<file path="src/rtl/skintone_result_collector_pkg.sv">
// rtl/skintone_result_collector_pkg.sv - shared widths, FIFO entry layout and error cause encoding
// Also imported by the pixel feeder for the err cause encoding.
package skintone_result_collector_pkg;

  localparam int WORD_W  = 32;
  localparam int BYTE_W  = 8;
  localparam int LANES   = 4;
  localparam int BYTES_W = 3;

  typedef enum logic [1:0] {
    ERR_NONE       = 2'd0,
    ERR_UNDERFLOW  = 2'd1,
    ERR_OVERFLOW   = 2'd2,
    ERR_ISSUE_VIOL = 2'd3
  } err_cause_e;

  typedef struct packed {
    logic [BYTES_W-1:0] bytes;
    logic [WORD_W-1:0]  data;
  } fifo_entry_t;

  // Keeps byte lanes below n, clears the rest (partial-word emission).
  function automatic logic [WORD_W-1:0] lane_mask(input logic [1:0] n);
    logic [WORD_W-1:0] m;
    m = '0;
    for (int i = 0; i < LANES; i++) begin
      if (i < int'(n)) m[i*BYTE_W +: BYTE_W] = '1;
    end
    return m;
  endfunction

endpackage

</file>
<file path="src/rtl/skintone_word_fifo.sv">
// rtl/skintone_word_fifo.sv - parameterised first-word-fall-through FIFO with occupancy count
// Push while full is accepted only when a pop happens in the same cycle.
module skintone_word_fifo #(
  parameter int DEPTH = 8,
  parameter int W     = 35
) (
  input  logic                     clk,
  input  logic                     rst,
  input  logic                     push,
  input  logic [W-1:0]             push_data,
  input  logic                     pop,
  output logic [W-1:0]             head_data,
  output logic                     head_valid,
  output logic                     full,
  output logic [$clog2(DEPTH):0]   count
);

  localparam int AW = $clog2(DEPTH);

  logic [W-1:0] mem [DEPTH];
  logic [AW:0]  wr_ptr;
  logic [AW:0]  rd_ptr;
  logic         do_push;
  logic         do_pop;

  assign do_pop  = pop && head_valid;
  assign do_push = push && (!full || do_pop);

  always_ff @(posedge clk or posedge rst) begin
    if (rst) begin
      wr_ptr <= '0;
      rd_ptr <= '0;
    end else begin
      if (do_push) wr_ptr <= wr_ptr + 1'b1;
      if (do_pop)  rd_ptr <= rd_ptr + 1'b1;
    end
  end

  always_ff @(posedge clk) begin
    if (do_push) mem[wr_ptr[AW-1:0]] <= push_data;
  end

  assign count      = wr_ptr - rd_ptr;
  assign head_valid = (count != '0);
  assign full       = (count == (AW+1)'(DEPTH));
  assign head_data  = mem[rd_ptr[AW-1:0]];

endmodule

</file>
<file path="src/rtl/skintone_result_collector.sv">
// rtl/skintone_result_collector.sv - packs datapath result bytes into words and issues pixel credits
// Optional partial-word flush is enabled by defining SKINTONE_COLLECT_FLUSH_EN.
module skintone_result_collector
  import skintone_result_collector_pkg::*;
#(
  parameter int FIFO_DEPTH = 8,
  parameter int CNT_W      = 6
) (
  input  logic              clk,
  input  logic              rst,
  input  logic              pixel_issue,
  output logic              issue_allow,
  input  logic [BYTE_W-1:0] result_datain,
  input  logic              result_datain_valid,
  input  logic              flush,
  output logic [WORD_W-1:0] word_dataout,
  output logic [2:0]        word_bytes,
  output logic              word_dataout_valid,
  input  logic              word_dataout_ready,
  output logic              idle,
  output logic              err
);

  localparam int AW = $clog2(FIFO_DEPTH);
  localparam int CW = CNT_W + 2;

  logic [CNT_W-1:0] inflight;
  logic [1:0]       pack_cnt;
  logic [23:0]      pack_reg;
  logic [AW:0]      fifo_count;
  logic             fifo_full;
  logic             fifo_valid;
  logic             fifo_push;
  logic             fifo_pop;
  fifo_entry_t      push_entry;
  fifo_entry_t      head_entry;
  logic [CW-1:0]    committed;
  logic             word_done;
  logic             flush_push;
  logic             flush_bad;
  logic [3:0]       err_hit;

  // Every pixel in flight, every packed byte and every buffered word holds a byte slot.
  assign committed   = (CW'(fifo_count) << 2) + CW'(pack_cnt) + CW'(inflight);
  assign issue_allow = (committed < CW'(LANES * FIFO_DEPTH));

  assign word_done = result_datain_valid && (pack_cnt == 2'd3);
  assign fifo_pop  = fifo_valid && word_dataout_ready;

`ifdef SKINTONE_COLLECT_FLUSH_EN
  assign flush_bad  = flush && ((inflight != '0) || result_datain_valid);
  assign flush_push = flush && !flush_bad && (pack_cnt != 2'd0);
`else
  assign flush_bad  = flush & 1'b0;
  assign flush_push = 1'b0;
`endif

  always_comb begin
    push_entry = '0;
    fifo_push  = 1'b0;
    if (word_done) begin
      fifo_push        = 1'b1;
      push_entry.data  = {result_datain, pack_reg};
      push_entry.bytes = 3'd4;
    end else if (flush_push) begin
      fifo_push        = 1'b1;
      push_entry.data  = {8'h00, pack_reg} & lane_mask(pack_cnt);
      push_entry.bytes = {1'b0, pack_cnt};
    end
  end

  always_comb begin
    err_hit                 = '0;
    err_hit[ERR_UNDERFLOW]  = result_datain_valid && (inflight == '0);
    err_hit[ERR_OVERFLOW]   = fifo_push && fifo_full && !fifo_pop;
    err_hit[ERR_ISSUE_VIOL] = (pixel_issue && !issue_allow) || flush_bad;
  end

  always_ff @(posedge clk or posedge rst) begin
    if (rst) begin
      inflight <= '0;
      pack_cnt <= 2'd0;
      pack_reg <= '0;
      err      <= 1'b0;
    end else begin
      if (pixel_issue && !result_datain_valid) begin
        inflight <= inflight + 1'b1;
      end else if (!pixel_issue && result_datain_valid && (inflight != '0)) begin
        inflight <= inflight - 1'b1;
      end
      // An overflowed word is simply not accepted by the FIFO; the packer still restarts.
      if (result_datain_valid) begin
        case (pack_cnt)
          2'd0:    pack_reg[7:0]   <= result_datain;
          2'd1:    pack_reg[15:8]  <= result_datain;
          2'd2:    pack_reg[23:16] <= result_datain;
          default: ;
        endcase
        pack_cnt <= (pack_cnt == 2'd3) ? 2'd0 : pack_cnt + 2'd1;
      end else if (flush_push) begin
        pack_cnt <= 2'd0;
      end
      if (|err_hit) err <= 1'b1;
    end
  end

  skintone_word_fifo #(
    .DEPTH (FIFO_DEPTH),
    .W     ($bits(fifo_entry_t))
  ) u_fifo (
    .clk        (clk),
    .rst        (rst),
    .push       (fifo_push),
    .push_data  (push_entry),
    .pop        (fifo_pop),
    .head_data  (head_entry),
    .head_valid (fifo_valid),
    .full       (fifo_full),
    .count      (fifo_count)
  );

  assign word_dataout_valid = fifo_valid;
  assign word_dataout       = fifo_valid ? head_entry.data  : '0;
  assign word_bytes         = fifo_valid ? head_entry.bytes : '0;
  assign idle               = (inflight == '0) && (pack_cnt == 2'd0) && !fifo_valid;

endmodule

</file>
<file path="config.mk">
export PLATFORM = asap7
export DESIGN_NAME = skintone_result_collector
export DESIGN_NICKNAME = d
export VERILOG_FILES = /design/src/rtl/skintone_result_collector_pkg.sv /design/src/rtl/skintone_word_fifo.sv /design/src/rtl/skintone_result_collector.sv
export SDC_FILE = /design/constraint.sdc
export NUM_CORES = 1
export LEC_CHECK = 0
export BUFFER_PORTS_ARGS = -buffer_cell BUFx2_ASAP7_75t_R
export CORE_ASPECT_RATIO = 0.9
export CORE_MARGIN = 1.5
export CORE_UTILIZATION = 60
export CORNER = BC
export DETAILED_ROUTE_END_ITERATION = 8
export GPL_TIMING_DRIVEN = 1
export PLACE_DENSITY = 0.78
export SLEW_MARGIN = 10
export SYNTH_ARGS = -nofsm -noshare
export SYNTH_HDL_FRONTEND = slang
export SYNTH_SLANG_ARGS = --single-unit
export TNS_END_PERCENT = 100
</file>
<file path="constraint.sdc">
# times in ps, capacitances in fF
create_clock -name clk -period 562 [get_ports clk]
set_clock_uncertainty 15 [all_clocks]
set_input_delay 168.6 -clock clk [delete_from_list [all_inputs] [get_ports clk]]
set_output_delay 168.6 -clock clk [all_outputs]
set_load 0.5 [all_outputs]
</file>
# Yosys cells after proc, flatten, opt, wreduce, memory -nomap -nowiden
# Memory sizes are Yosys's and may differ from the RTL's.
# Cells that the tools add are included.
[classes]
addsub = 8
n_lt_le_gt_ge = 1
eq_ne = 4
mux = 10
reduce_logical = 29
[ops]
columns = ["operator", "count"]
rows = [
  ["35-bit 2-to-1 mux", 1],
  ["32-bit 2-to-1 mux", 1],
  ["1-bit logical AND", 13],
  ["6-bit 2-to-1 mux", 2],
  ["4-bit by 1-bit adder with 4-bit output, second input constant", 2],
  ["7-bit by 6-bit adder with 8-bit output", 1],
  ["8-bit by 6-bit < comparator with 1-bit output, second input constant", 1],
  ["6-bit by 2-bit adder with 7-bit output", 1],
  ["6-bit by 1-bit adder with 6-bit output, second input constant", 1],
  ["1-bit logical NOT", 6],
  ["6-bit logical NOT", 1],
  ["2-bit AND reduction", 3],
  ["6-bit nonzero test", 1],
  ["6-bit by 1-bit subtractor with 6-bit output, second input constant", 1],
  ["2-bit equality test, second input constant", 2],
  ["4-bit equality test, second input constant", 1],
  ["2-bit 2-to-1 mux", 2],
  ["4-bit nonzero test", 1],
  ["4-bit subtractor", 1],
  ["1-bit 2-to-1 mux", 3],
  ["3-bit 2-to-1 mux", 1],
  ["3-bit OR reduction", 1],
  ["2-bit by 1-bit adder with 2-bit output, second input constant", 1],
  ["2-bit by 1-bit equality test with 1-bit output, second input constant", 1],
  ["other kinds (3)", 3],
]
[totals]
regBits = 41
ramBits = 280
in_bits = 14
output_inout_bits = 39
wordCells = 61
memories = 1
[mem_list]
columns = ["name", "words", "word_bits", "rd", "rd_ports_with_merged_regs", "wr", "line", "rtl"]
rows = [
  ["u_fifo.mem", 8, 35, 1, 0, 1, "skintone_word_fifo.sv:20", "logic [W-1:0] mem [DEPTH];"],
]

# Longest topological paths before layout
# Gate-level depths: netlist (run 1).
[depth]
depth_word = 8
ltp_mapped = 14
mapped_depth_nobuf = 11

# Modules after synthesis
# Synthesis (run 1) repeated with hierarchy kept, for this count alone.
[unflattened]
hier_cells = 1756
hier_area_um2 = 229.679
[modules_own_cells]
columns = ["mod", "n_inst", "cells_each", "area_each_um2", "seq_area_each_um2"]
rows = [
  ["skintone_word_fifo", 1, 1528, 199.148, 84.681],
  ["skintone_result_collector", 1, 228, 30.531, 12.510],
]

# Worst setup path before layout (run 1)
# Ideal clock, no wire load.
[synth_timing]
path_kind = "register to output"
from = "register u_fifo.rd_ptr[0]"
to = "output word_dataout[23]"
t_arrival_ps = 321.6
t_required_ps = 378.4
slack_ps = 56.8
path_stages_with_launch = 14
n_path_buf = 3
path_cell_list = "DFFASRHQNx1 -> BUFx2 -> INVx1 -> BUFx2 -> AND2x2 -> FAx1 -> INVx1 -> FAx1 -> XOR2x2 -> XNOR2x2 -> NOR2x1 -> INVx1 -> BUFx2 -> OA211x2"
[synth_between]
elab_chain_len = 3
word_cells_on_any_way = 4
classes_between = "add/sub (1); mux (1); reduce/logical (1); memory (1)"
[synth_lines]
columns = ["element", "line", "rtl"]
rows = [
  ["from (decl)", "skintone_word_fifo.sv:22", "logic [AW:0] rd_ptr;"],
  ["from (signal assigned)", "skintone_word_fifo.sv:35", "if (do_pop) rd_ptr <= rd_ptr + 1'b1;"],
  ["4-bit subtractor", "skintone_word_fifo.sv:43", "assign count = wr_ptr - rd_ptr;"],
  ["4-bit nonzero test", "skintone_word_fifo.sv:44", "assign head_valid = (count != '0);"],
  ["named net word_dataout_valid", "skintone_result_collector.sv:18", "output logic word_dataout_valid,"],
  ["32-bit 2-to-1 mux", "skintone_result_collector.sv:123", "assign word_dataout = fifo_valid ? head_entry.data : '0;"],
  ["to (decl)", "skintone_result_collector.sv:16", "output logic [WORD_W-1:0] word_dataout,"],
]
# The timed path passes the listed nets, and every way through them passes these cells.

# Worst setup path in the final report (run 1)
[layout_timing]
from = "register u_fifo.rd_ptr[1]"
to = "output word_dataout[8]"
[layout_between]
elab_chain_len = 3
word_cells_on_any_way = 4
classes_between = "add/sub (1); mux (1); reduce/logical (1); memory (1)"
[layout_lines]
columns = ["element", "line"]
rows = [
  ["4-bit subtractor", "skintone_word_fifo.sv:43"],
  ["4-bit nonzero test", "skintone_word_fifo.sv:44"],
  ["32-bit 2-to-1 mux *", "skintone_result_collector.sv:123"],
]
# Mark *: on every way between the ends. The rest lies on a longest branch, timed or not.

==> results.md, run 1 <==
* Worst hold path class: flip-flop to flip-flop
* Avg WL per Cell at 2.44 um
* Synth Cell Area at 217 um^2
* M2 WL at 1720 um
* CTS Hold Buffers Added at 0
* Syn Inst Count at 1686
* Final TNS setup at 0 ps
* CTS tree: done
* Layout Nets at 1719
* Die W at 23.0 um
* Most numerous cell in the Yosys netlist: DFFHQNx1
* Die footprint at 485 um^2
* GR Util M2 at 0.276
* Data arrival, critical path at 374 ps
* Ys async rst share at 0.134
* Least-Margin Pin Slew at 220 ps
* GR Overflow Total at 0
* CTS H-tree lvls at 2
* Final Cell Area at 228 um^2
* Final Hold Viols at 0
* Yosys top cell area share at 0.355
* FMAX at 1790 MHz
* CP required at 378 ps
* Critical path fanouts, max at 97
* Die height at 21.0 um
* Worst VDD drop at 0.00730 V
* Synth top area cells: DFFHQNx1 35%, NAND2x1 9.8%, DFFASRHQNx1 7.2%
* Area leader, netlist: DFFHQNx1
* Pwr per Cell Area at 21600 mW/mm^2
* Max-slew headroom at 0.313
* Register Area at 92.5 um^2
* Post-route ant nets at 0
* # rows at 66
* Fin crit period at 558 ps
* WS Path Type: flip-flop to primary output
* Synthesized area per cell at 0.129 um^2
* Drt pass-1 iters at 4
* Via count at 14800
* Clock tree buffer depth at 3
* Core box area at 356 um^2
* DP Area at 218 um^2
* CP max stage delay at 61 ps
* Unrepaired setup endpoints after global routing: false
* DR WL M3 at 2190 um
* Final Cycle Share at 0.993
* Hold slack at 19.7 ps
* Outcome: finished clean
* Clock latency on the worst-skew pair at 73 ps
* Slowest cell on crit path: OA211x2
* Largest net degree at the start of global routing at 104
* Critical-path cell list: BUFx6f, BUFx6f, OA211x2, OR3x1, OA211x2, BUFx2
* Multi-input gate area at 107 um^2
* M3 Track Usage GR at 0.228
* Seq/Total Area, Yosys at 0.427
* Routed WL at 4540 um
* Crit path buffers/inverters at 3
* CTS buffer count at 36
* Final HPWL DP at 2580 um
* Synth top cells by count: 264 x DFFHQNx1, 242 x NAND2x1, 170 x AO21x1, 153 x INVx1, 133 x OA211x2
* Via-to-Cell Ratio at 7.99
* Max FFs per register at 264
* Synthesis-to-finish area growth at 4.95%
* PnR Total Power at 4.91 mW
* Initial DRC count at 259
* M4 wire length at 539 um
* Max-slew violation count at 0
* Global routing's busiest layer: M2
* Initial Util at 0.609
* Startpoint Class: flip-flop
* Max-cap viol count at 0
* GRT M4 Usage at 0.0245
* CTS clock-pin slew for the worst setup and hold paths at 11 ps
* Crit end category: primary output
* Synthesized flop and latch total at 305
* Residual DRC at 0
* I/O pin cnt at 53
* Netlist cell types at 36
* Port-buffer cells at 49
* Synth warnings at 1
* Core Util, Final at 0.639
* Setup-failing EPs final at 0
* Total global routing track utilization at 0.112
* Layout fillers at 1876
* Share of layout cells above drive strength 1 at 0.270
* Diodes inserted at 0
* Leakage at 135 nW
* Top Family by Delay on Critical Path: buffers and inverters
* Vias in the first global route at 13200
* Gpl congestion at 0.551
* Clk root buf: BUFx4
* CTS sink count at 305
* First-pass GRT wire length at 7000 um
* Synth Flop Type: DFFHQNx1
==> placed cells by master, fill, tap and decap left out, drive strengths merged, types with 13 or more instances in the layout <==
cell / instances
AO21: 171
NAND2: 242
XNOR2: 13
OR3: 42
INV: 156
NOR2: 93
AND3: 101
TIEHI: 41
OA21: 123
DFFHQN: 264
AND2: 16
OA211: 133
AOI21: 96
OR2: 29
DFFASRHQN: 41
BUF: 134
==> cell families (layout without fill, tap and decap cells) <==
family	Yosys count	count (layout)	synth area share
fa+ha+maj	4	4	0.00376
simple gates	533	533	0.217
xor+xnor	17	17	0.0126
other cells	2	43	0.000403
compound gates	533	533	0.258
buf+inv	292	290	0.0822
flops	305	305	0.427
==> layer usage <==
| layer | vias to the layer above | part of all wire |
|---|---|---|
| M1 | 5609 | - |
| M2 | 8199 | 0.38 |
| M3 | 907 | 0.48 |
| M4 | 114 | 0.12 |
| M5 | 2 | 0.020 |
| M6 | 0 | 0 |
| M7 | - | 0 |
==> final cells by class <==
type / count / area share
clock buffer: 60 / 0.0416
inverter: 154 / 0.0298
tap: 132 / 0.0169
sequential: 305 / 0.406
clock inverter: 2 / 0.000512
tie: 43 / 0.00826
multi-input combinational: 1087 / 0.468
timing repair buffer: 74 / 0.0281
==> what timing repair did <==
action / 4_1_cts / 5_1_grt
resized for setup: 3 / 1
pin swaps: 0 / 1
setup endpoints to repair: 32 / 23
endpoints found under the hold margin: 0 / 0
setup buffers: 0 / 2
==> stage by stage <==
stage / cells / worst slack (ps)
after floorplan: 1727 / 56.8
after global placement: 1793 / 47.5
after detailed placement: 1793 / 46.4
after CTS: 1855 / 2.80
after global routing: 1857 / 3.05
final: 1857 / 3.92
==> worst paths after layout <==
| path | start | to | slack [ps] | cells after the start |
|---|---|---|---|---|
| min reg2reg | u_fifo.mem[6][34] | u_fifo.mem[6][34] | 20 | 1 |
| max in group asynchronous | rst | pack_reg[12] | 393 | 3 |
| max | u_fifo.rd_ptr[1] | word_dataout[8] | 4 | 6 |
| max reg2reg | u_fifo.rd_ptr[0] | u_fifo.mem[2][26] | 155 | 11 |
| min | u_fifo.mem[6][34] | u_fifo.mem[6][34] | 20 | 1 |
| min in group asynchronous | rst | err | 110 | 3 |
==> power by group <==
| group | internal [mW] | switching [mW] | total (mW) | leakage [nW] |
|---|---|---|---|---|
| clock | 0.427 | 0.296 | 0.723 | 8.22 |
| sequential | 1.53 | 0.307 | 1.84 | 44.4 |
| combinational | 1.24 | 1.11 | 2.35 | 82.9 |
| total | 3.20 | 1.72 | 4.91 | 135 |
==> worst register-to-register path, stage by stage, from the launching register on <==
cell	delay, ps
DFFASRHQNx1	45
INVx1	11
AND2x2	18
FAx1	15
INVx1	13
FAx1	49
OR2x2	27
NOR3x2	18
AOI211x1	43
NAND2x1	90
BUFx6f	42
AOI21x1	19
(Power assumes the default switching activity.)
==> run 2: changes to the inputs <==
CORE_ASPECT_RATIO = not set   (was 0.9)
PLACE_DENSITY = 0.77   (was 0.78)
SYNTH_HIERARCHICAL = 1   (was not set)
SYNTH_MINIMUM_KEEP_SIZE = 0   (was not set)
==> results.md, run 2 <==
* Diodes inserted at 0
* Largest net degree at the start of global routing at 83
* Die height at 22.6 um
* Startpoint Class: flip-flop
* Total global routing track utilization at 0.103
* Vias in the first global route at 13700
* Internal at 3.58 mW
* I/O pin cnt at 53
* Ys async rst share at 0.128
* Final Hold Viols at 0
* # rows at 72
* Port-buffer cells at 51
* Drt pass-1 iters at 4
* CP required at 378 ps
* Logic pwr share at 0.502
* CTS H-tree lvls at 2
* Synth Flop Type: DFFHQNx1
* Crit path buffers/inverters at 3
* Fin crit period at 545 ps
* Worst reg2reg path endpoint: u_fifo/mem[4][18]
* Clock latency on the worst-skew pair at 73 ps
* Synth warnings at 33
* Layout fillers at 1994
* Worst Reg-to-Reg Cells at 10
* Psw at 1.79 mW
* Commonest cells after routing, fill and taps aside: 378 x NAND2x1, 343 x OA21x2, 280 x DFFHQNx1
* Synthesis-to-finish area growth at 5.33%
* Seq/Total Area, Yosys at 0.423
* Routed WL at 4330 um
* Max-slew violation count at 0
* Synth top cells by count: 378 x NAND2x1, 343 x OA21x2, 280 x DFFHQNx1, 129 x INVx1, 107 x OA211x2
* Leakage at 149 nW
* Syn Inst Count at 1756
* Hold Path Cell Cnt at 1
* WS Path Type: flip-flop to primary output
* Max FFs per register at 280
* Pwr per Cell Area at 22200 mW/mm^2
* Final TNS setup at 0 ps
* Commonest non-fill, non-tap cell in the layout: NAND2x1
* Hold Path Sink: inflight[5]
* Core box area at 380 um^2
* Clock tree buffer depth at 3
* Clk pwr share at 0.131
* Hold Startpoint: inflight[5]
* Clk root buf: BUFx4
* Via count at 15000
* Initial DRC count at 336
* Max-slew headroom at 0.247
* Initial Util at 0.604
* CTS clock-pin slew for the worst setup and hold paths at 12 ps
* Unrepaired setup endpoints after global routing: false
* Via-to-Cell Ratio at 7.60
* Synth Cell Area at 230 um^2
* Residual DRC at 0
* Yosys top cell area share at 0.355
* CP max stage delay at 57 ps
* Die W at 22.6 um
* Outcome: finished clean
* Final Cycle Share at 0.969
* GR Overflow Total at 0
* Worst R2R Start: u_fifo/rd_ptr[2]
* First-pass GRT wire length at 6910 um
* Post-route ant nets at 0
* Data arrival, critical path at 361 ps
* CTS Hold Buffers Added at 0
* Synthesized flop and latch total at 321
* Die footprint at 509 um^2
* FMAX at 1840 MHz
* Sw frac at 0.333
* Worst hold path class: flip-flop to flip-flop
* Synth top area cells: DFFHQNx1 36%, OA21x2 15%, NAND2x1 14%
* Layout Nets at 1814
* Slowest cell on crit path: OR4x1
* Top Family by Delay on Critical Path: simple AND/OR/NAND/NOR gates
* Share of total power in sequential cells at 0.367
* R2R Setup Slk at 97 ps
* Avg WL per Cell at 2.20 um
* Gpl congestion at 0.541
* Setup-failing EPs final at 0
* Final HPWL DP at 2550 um
* Most numerous cell in the Yosys netlist: NAND2x1
* Netlist cell types at 45
* Max-cap viol count at 0
* Synthesized area per cell at 0.131 um^2
* Crit end category: primary output
* Worst slack, placed at 88.3 ps
* CTS sink count at 321
* Critical path fanouts, max at 40
* Area leader, netlist: DFFHQNx1
* Final WS setup at 17.4 ps
* Critical-path cell list: BUFx6f, OA222x2, OR4x1, AO21x1, BUFx3, AND2x2, BUFx2
* Core Util, Final at 0.637
* PnR Total Power at 5.38 mW
* Worst VDD drop at 0.00882 V
* Share of layout cells above drive strength 1 at 0.401
* CTS buffer count at 38
* Least-Margin Pin Slew at 241 ps
* CTS tree: done
run 2: changes by cell type after synthesis, moves of 32 or more:
cell     before  now
OA21x2      123  343
NAND2x1     242  378
AO21x1      170   37
AND3x1      101    6
AOI21x1      96    2
NOR2x1       93   30
OAI21x1       1   37
OR3x1        42   76
AND2x2       16   48
run 2: stage by stage:
stage / area, um^2 / std cells / hold WS, ps
6_report: 242 / 1971 / 28.1
5_1_grt: 242 / 1971 / 29.9
4_1_cts: 242 / 1968 / 28.1
3_5_place_dp: 232 / 1899 / 27.9
3_3_place_gp: 232 / 1899 / 27.7
2_1_floorplan: 232 / 1810 / 25.5
run 2: timing repair:
item / CTS / global route
setup buffers: 0 / 3
endpoints found under the hold margin: 0 / 0
endpoints found under the setup margin: 0 / 13
resized for setup: 0 / 3
run 2: kinds of logic (layout without fill, tap and decap cells):
kind of cell    Yosys count  after routing  share of synthesized area
compound gates          539            539                      0.253
buf+inv                 271            288                     0.0744
fa+ha+maj                 5              5                    0.00349
xor+xnor                 19             19                     0.0136
flops                   321            321                      0.423
simple gates            598            598                      0.232
other cells               3             57                   0.000571
run 2: how the worst max path moves through the flow:
stage,from,endpoint,slack (ps),depth (start not counted)
CTS,u_fifo/rd_ptr[1],idle,9,9
floorplan,u_fifo/rd_ptr[0],word_bytes[0],77,14
finish,u_fifo/rd_ptr[2],word_dataout[18],17,7
global placement,result_datain_valid,u_fifo/mem[5][21],91,10
global route,u_fifo/rd_ptr[2],word_dataout[18],0.1,7
detailed placement,result_datain_valid,u_fifo/mem[5][15],88,10
run 2: area by class of cell:
type	count	area (um^2)	area share
clock buffer	67	9.19	0.0380
timing repair buffer	84	7.33	0.0303
inverter	135	6.05	0.0250
multi-input combinational	1161	115	0.476
tap	144	4.20	0.0174
tie	57	2.49	0.0103
sequential	321	97.2	0.402
clock inverter	2	0.190	0.000784
run 2: power by group through the flow:
stage / Combinational, mW / Clock, mW / Sequential (mW)
CTS: 2.69 / 0.709 / 1.98
global placement: 2.65 / 0 / 2.00
floorplan: 2.41 / 0 / 1.96
finish: 2.70 / 0.704 / 1.97
detailed placement: 2.67 / 0 / 2.00
global route: 2.82 / 0.738 / 2.00
run 2: per-layer routing:
| layer | vias up | routed length, um | share of wire | track usage |
|---|---|---|---|---|
| M2 | 8300 | 1770 | 0.41 | 0.252 |
| M7 | - | 0 | 0 | 0 |
| M3 | 770 | 2080 | 0.48 | 0.207 |
| M1 | 5816 | - | - | - |
| M6 | 0 | 0 | 0 | 0 |
| M5 | 2 | 66 | 0.015 | 0.0150 |
| M4 | 82 | 406 | 0.094 | 0.0240 |
==> run 3: changes to the inputs <==
PLACE_DENSITY = 0.85   (was 0.77)
==> results.md, run 3 (synthesized netlist as in run 2, its figures left out) <==
* Diodes inserted at 0
* CP required at 378 ps
* First-pass GRT wire length at 6850 um
* # rows at 72
* Die footprint at 509 um^2
* Worst R2R Start: u_fifo/rd_ptr[0]
* Clock latency on the worst-skew pair at 71 ps
* Worst hold path class: flip-flop to flip-flop
* Final TNS setup at 0 ps
* Final HPWL DP at 2580 um
* I/O pin cnt at 53
* WS Path Type: flip-flop to primary output
* Setup-failing EPs final at 0
* CTS buffer count at 36
* Clk root buf: BUFx4
* Final Hold Viols at 0
* Leakage at 149 nW
* Outcome: finished clean
* R2R Setup Slk at 62 ps
* Vias in the first global route at 13900
* Port-buffer cells at 51
* Max-slew headroom at 0.298
* Gpl congestion at 0.551
* Via-to-Cell Ratio at 7.61
* Core Util, Final at 0.637
* GR Overflow Total at 0
* Drt pass-1 iters at 4
* PnR Total Power at 5.38 mW
* Setup crit end: word_dataout[11]
* Share of layout cells above drive strength 1 at 0.401
* Largest net degree at the start of global routing at 95
* Clock tree buffer depth at 3
* CTS H-tree lvls at 2
* Die height at 22.6 um
* Critical path fanouts, max at 38
* Avg WL per Cell at 2.17 um
* Startpoint Class: flip-flop
* Total global routing track utilization at 0.101
* Unrepaired setup endpoints after global routing: false
* Synthesis-to-finish area growth at 5.32%
* Final WS setup at 18.5 ps
* CTS clock-pin slew for the worst setup and hold paths at 12 ps
* CTS Hold Buffers Added at 0
* Initial Util at 0.604
* Via count at 15000
* Max-slew violation count at 0
* Fin crit period at 544 ps
* Commonest cells after routing, fill and taps aside: 378 x NAND2x1, 343 x OA21x2, 280 x DFFHQNx1
* Worst Reg-to-Reg Cells at 11
* Die W at 22.6 um
* Commonest non-fill, non-tap cell in the layout: NAND2x1
* Worst slack, placed at 39.3 ps
* Layout Nets at 1817
* Data arrival, critical path at 360 ps
* Residual DRC at 0
* Worst reg2reg path endpoint: u_fifo/wr_ptr[3]
* CTS sink count at 321
* Pwr per Cell Area at 22200 mW/mm^2
* Post-route ant nets at 0
* Initial DRC count at 331
* Crit end category: primary output
* Worst VDD drop at 0.00797 V
* Crit path from: u_fifo/rd_ptr[0]
* Max-cap viol count at 0
* Max FFs per register at 280
* Final Cycle Share at 0.967
* FMAX at 1840 MHz
* CTS tree: done
* Least-Margin Pin Slew at 225 ps
* Routed WL at 4270 um
* Core box area at 380 um^2
## run 3: layout make-up
| cell class | count | area [um^2] |
|---|---|---|
| Multi-Input combinational cell | 1161 | 115 |
| Tap cell | 144 | 4.20 |
| Fill cell | 1866 | 138 |
| Sequential cell | 321 | 97.2 |
| Inverter | 135 | 6.04 |
| Clock inverter | 4 | 0.262 |
| Clock buffer | 60 | 8.65 |
| Timing Repair Buffer | 89 | 7.73 |
| Tie cell | 57 | 2.49 |
## run 3: worst min path at each step
stage / slack (ps) / from / endpoint / depth (start not counted)
3_5_place_dp: 29 / inflight[5] / inflight[5] / 1
6_report: 29 / inflight[5] / inflight[5] / 1
5_1_grt: 30 / u_fifo/mem[6][27] / u_fifo/mem[6][27] / 2
4_1_cts: 29 / inflight[5] / inflight[5] / 1
2_1_floorplan: 25 / inflight[5] / inflight[5] / 1
3_3_place_gp: 27 / inflight[5] / inflight[5] / 1
## run 3: where the power goes
group	switching [mW]	internal (mW)
clock network	0.301	0.380
registers	0.336	1.63
logic	1.16	1.57
total	1.79	3.59
## run 3: worst max-delay path, cell delays in order (launching register included)
cell and delay, ps:
DFFASRHQNx1 50, INVx1 13, BUFx4 36, AO222x2 37
AO31x2 30, AO21x1 26, BUFx3 24, AND2x2 32
BUFx2 13
## run 3: metrics by stage
stage,hold slack [ps],instance area [um^2],cells
after floorplan,25.5,232,1810
after global placement,27.3,232,1898
after detailed placement,28.7,232,1898
after CTS,28.9,241,1962
after global routing,30.3,242,1971
final,29.0,242,1971
## run 3: routing by layer
| layer | track usage | share of wire | vias to the layer above | routed length, um |
|---|---|---|---|---|
| M1 | - | - | 5818 | - |
| M2 | 0.244 | 0.39 | 8238 | 1650 |
| M3 | 0.209 | 0.49 | 876 | 2100 |
| M4 | 0.0203 | 0.11 | 65 | 457 |
| M5 | 0.0143 | 0.016 | 0 | 69 |
| M6 | 0 | 0 | 0 | 0 |
| M7 | 0 | 0 | - | 0 |
## run 3: repair_timing
item / 4_1_cts / 5_1_grt
setup buffers: 0 / 9
endpoints found under the setup margin: 1 / 21
resized for setup: 1 / 4
pin swaps: 0 / 1
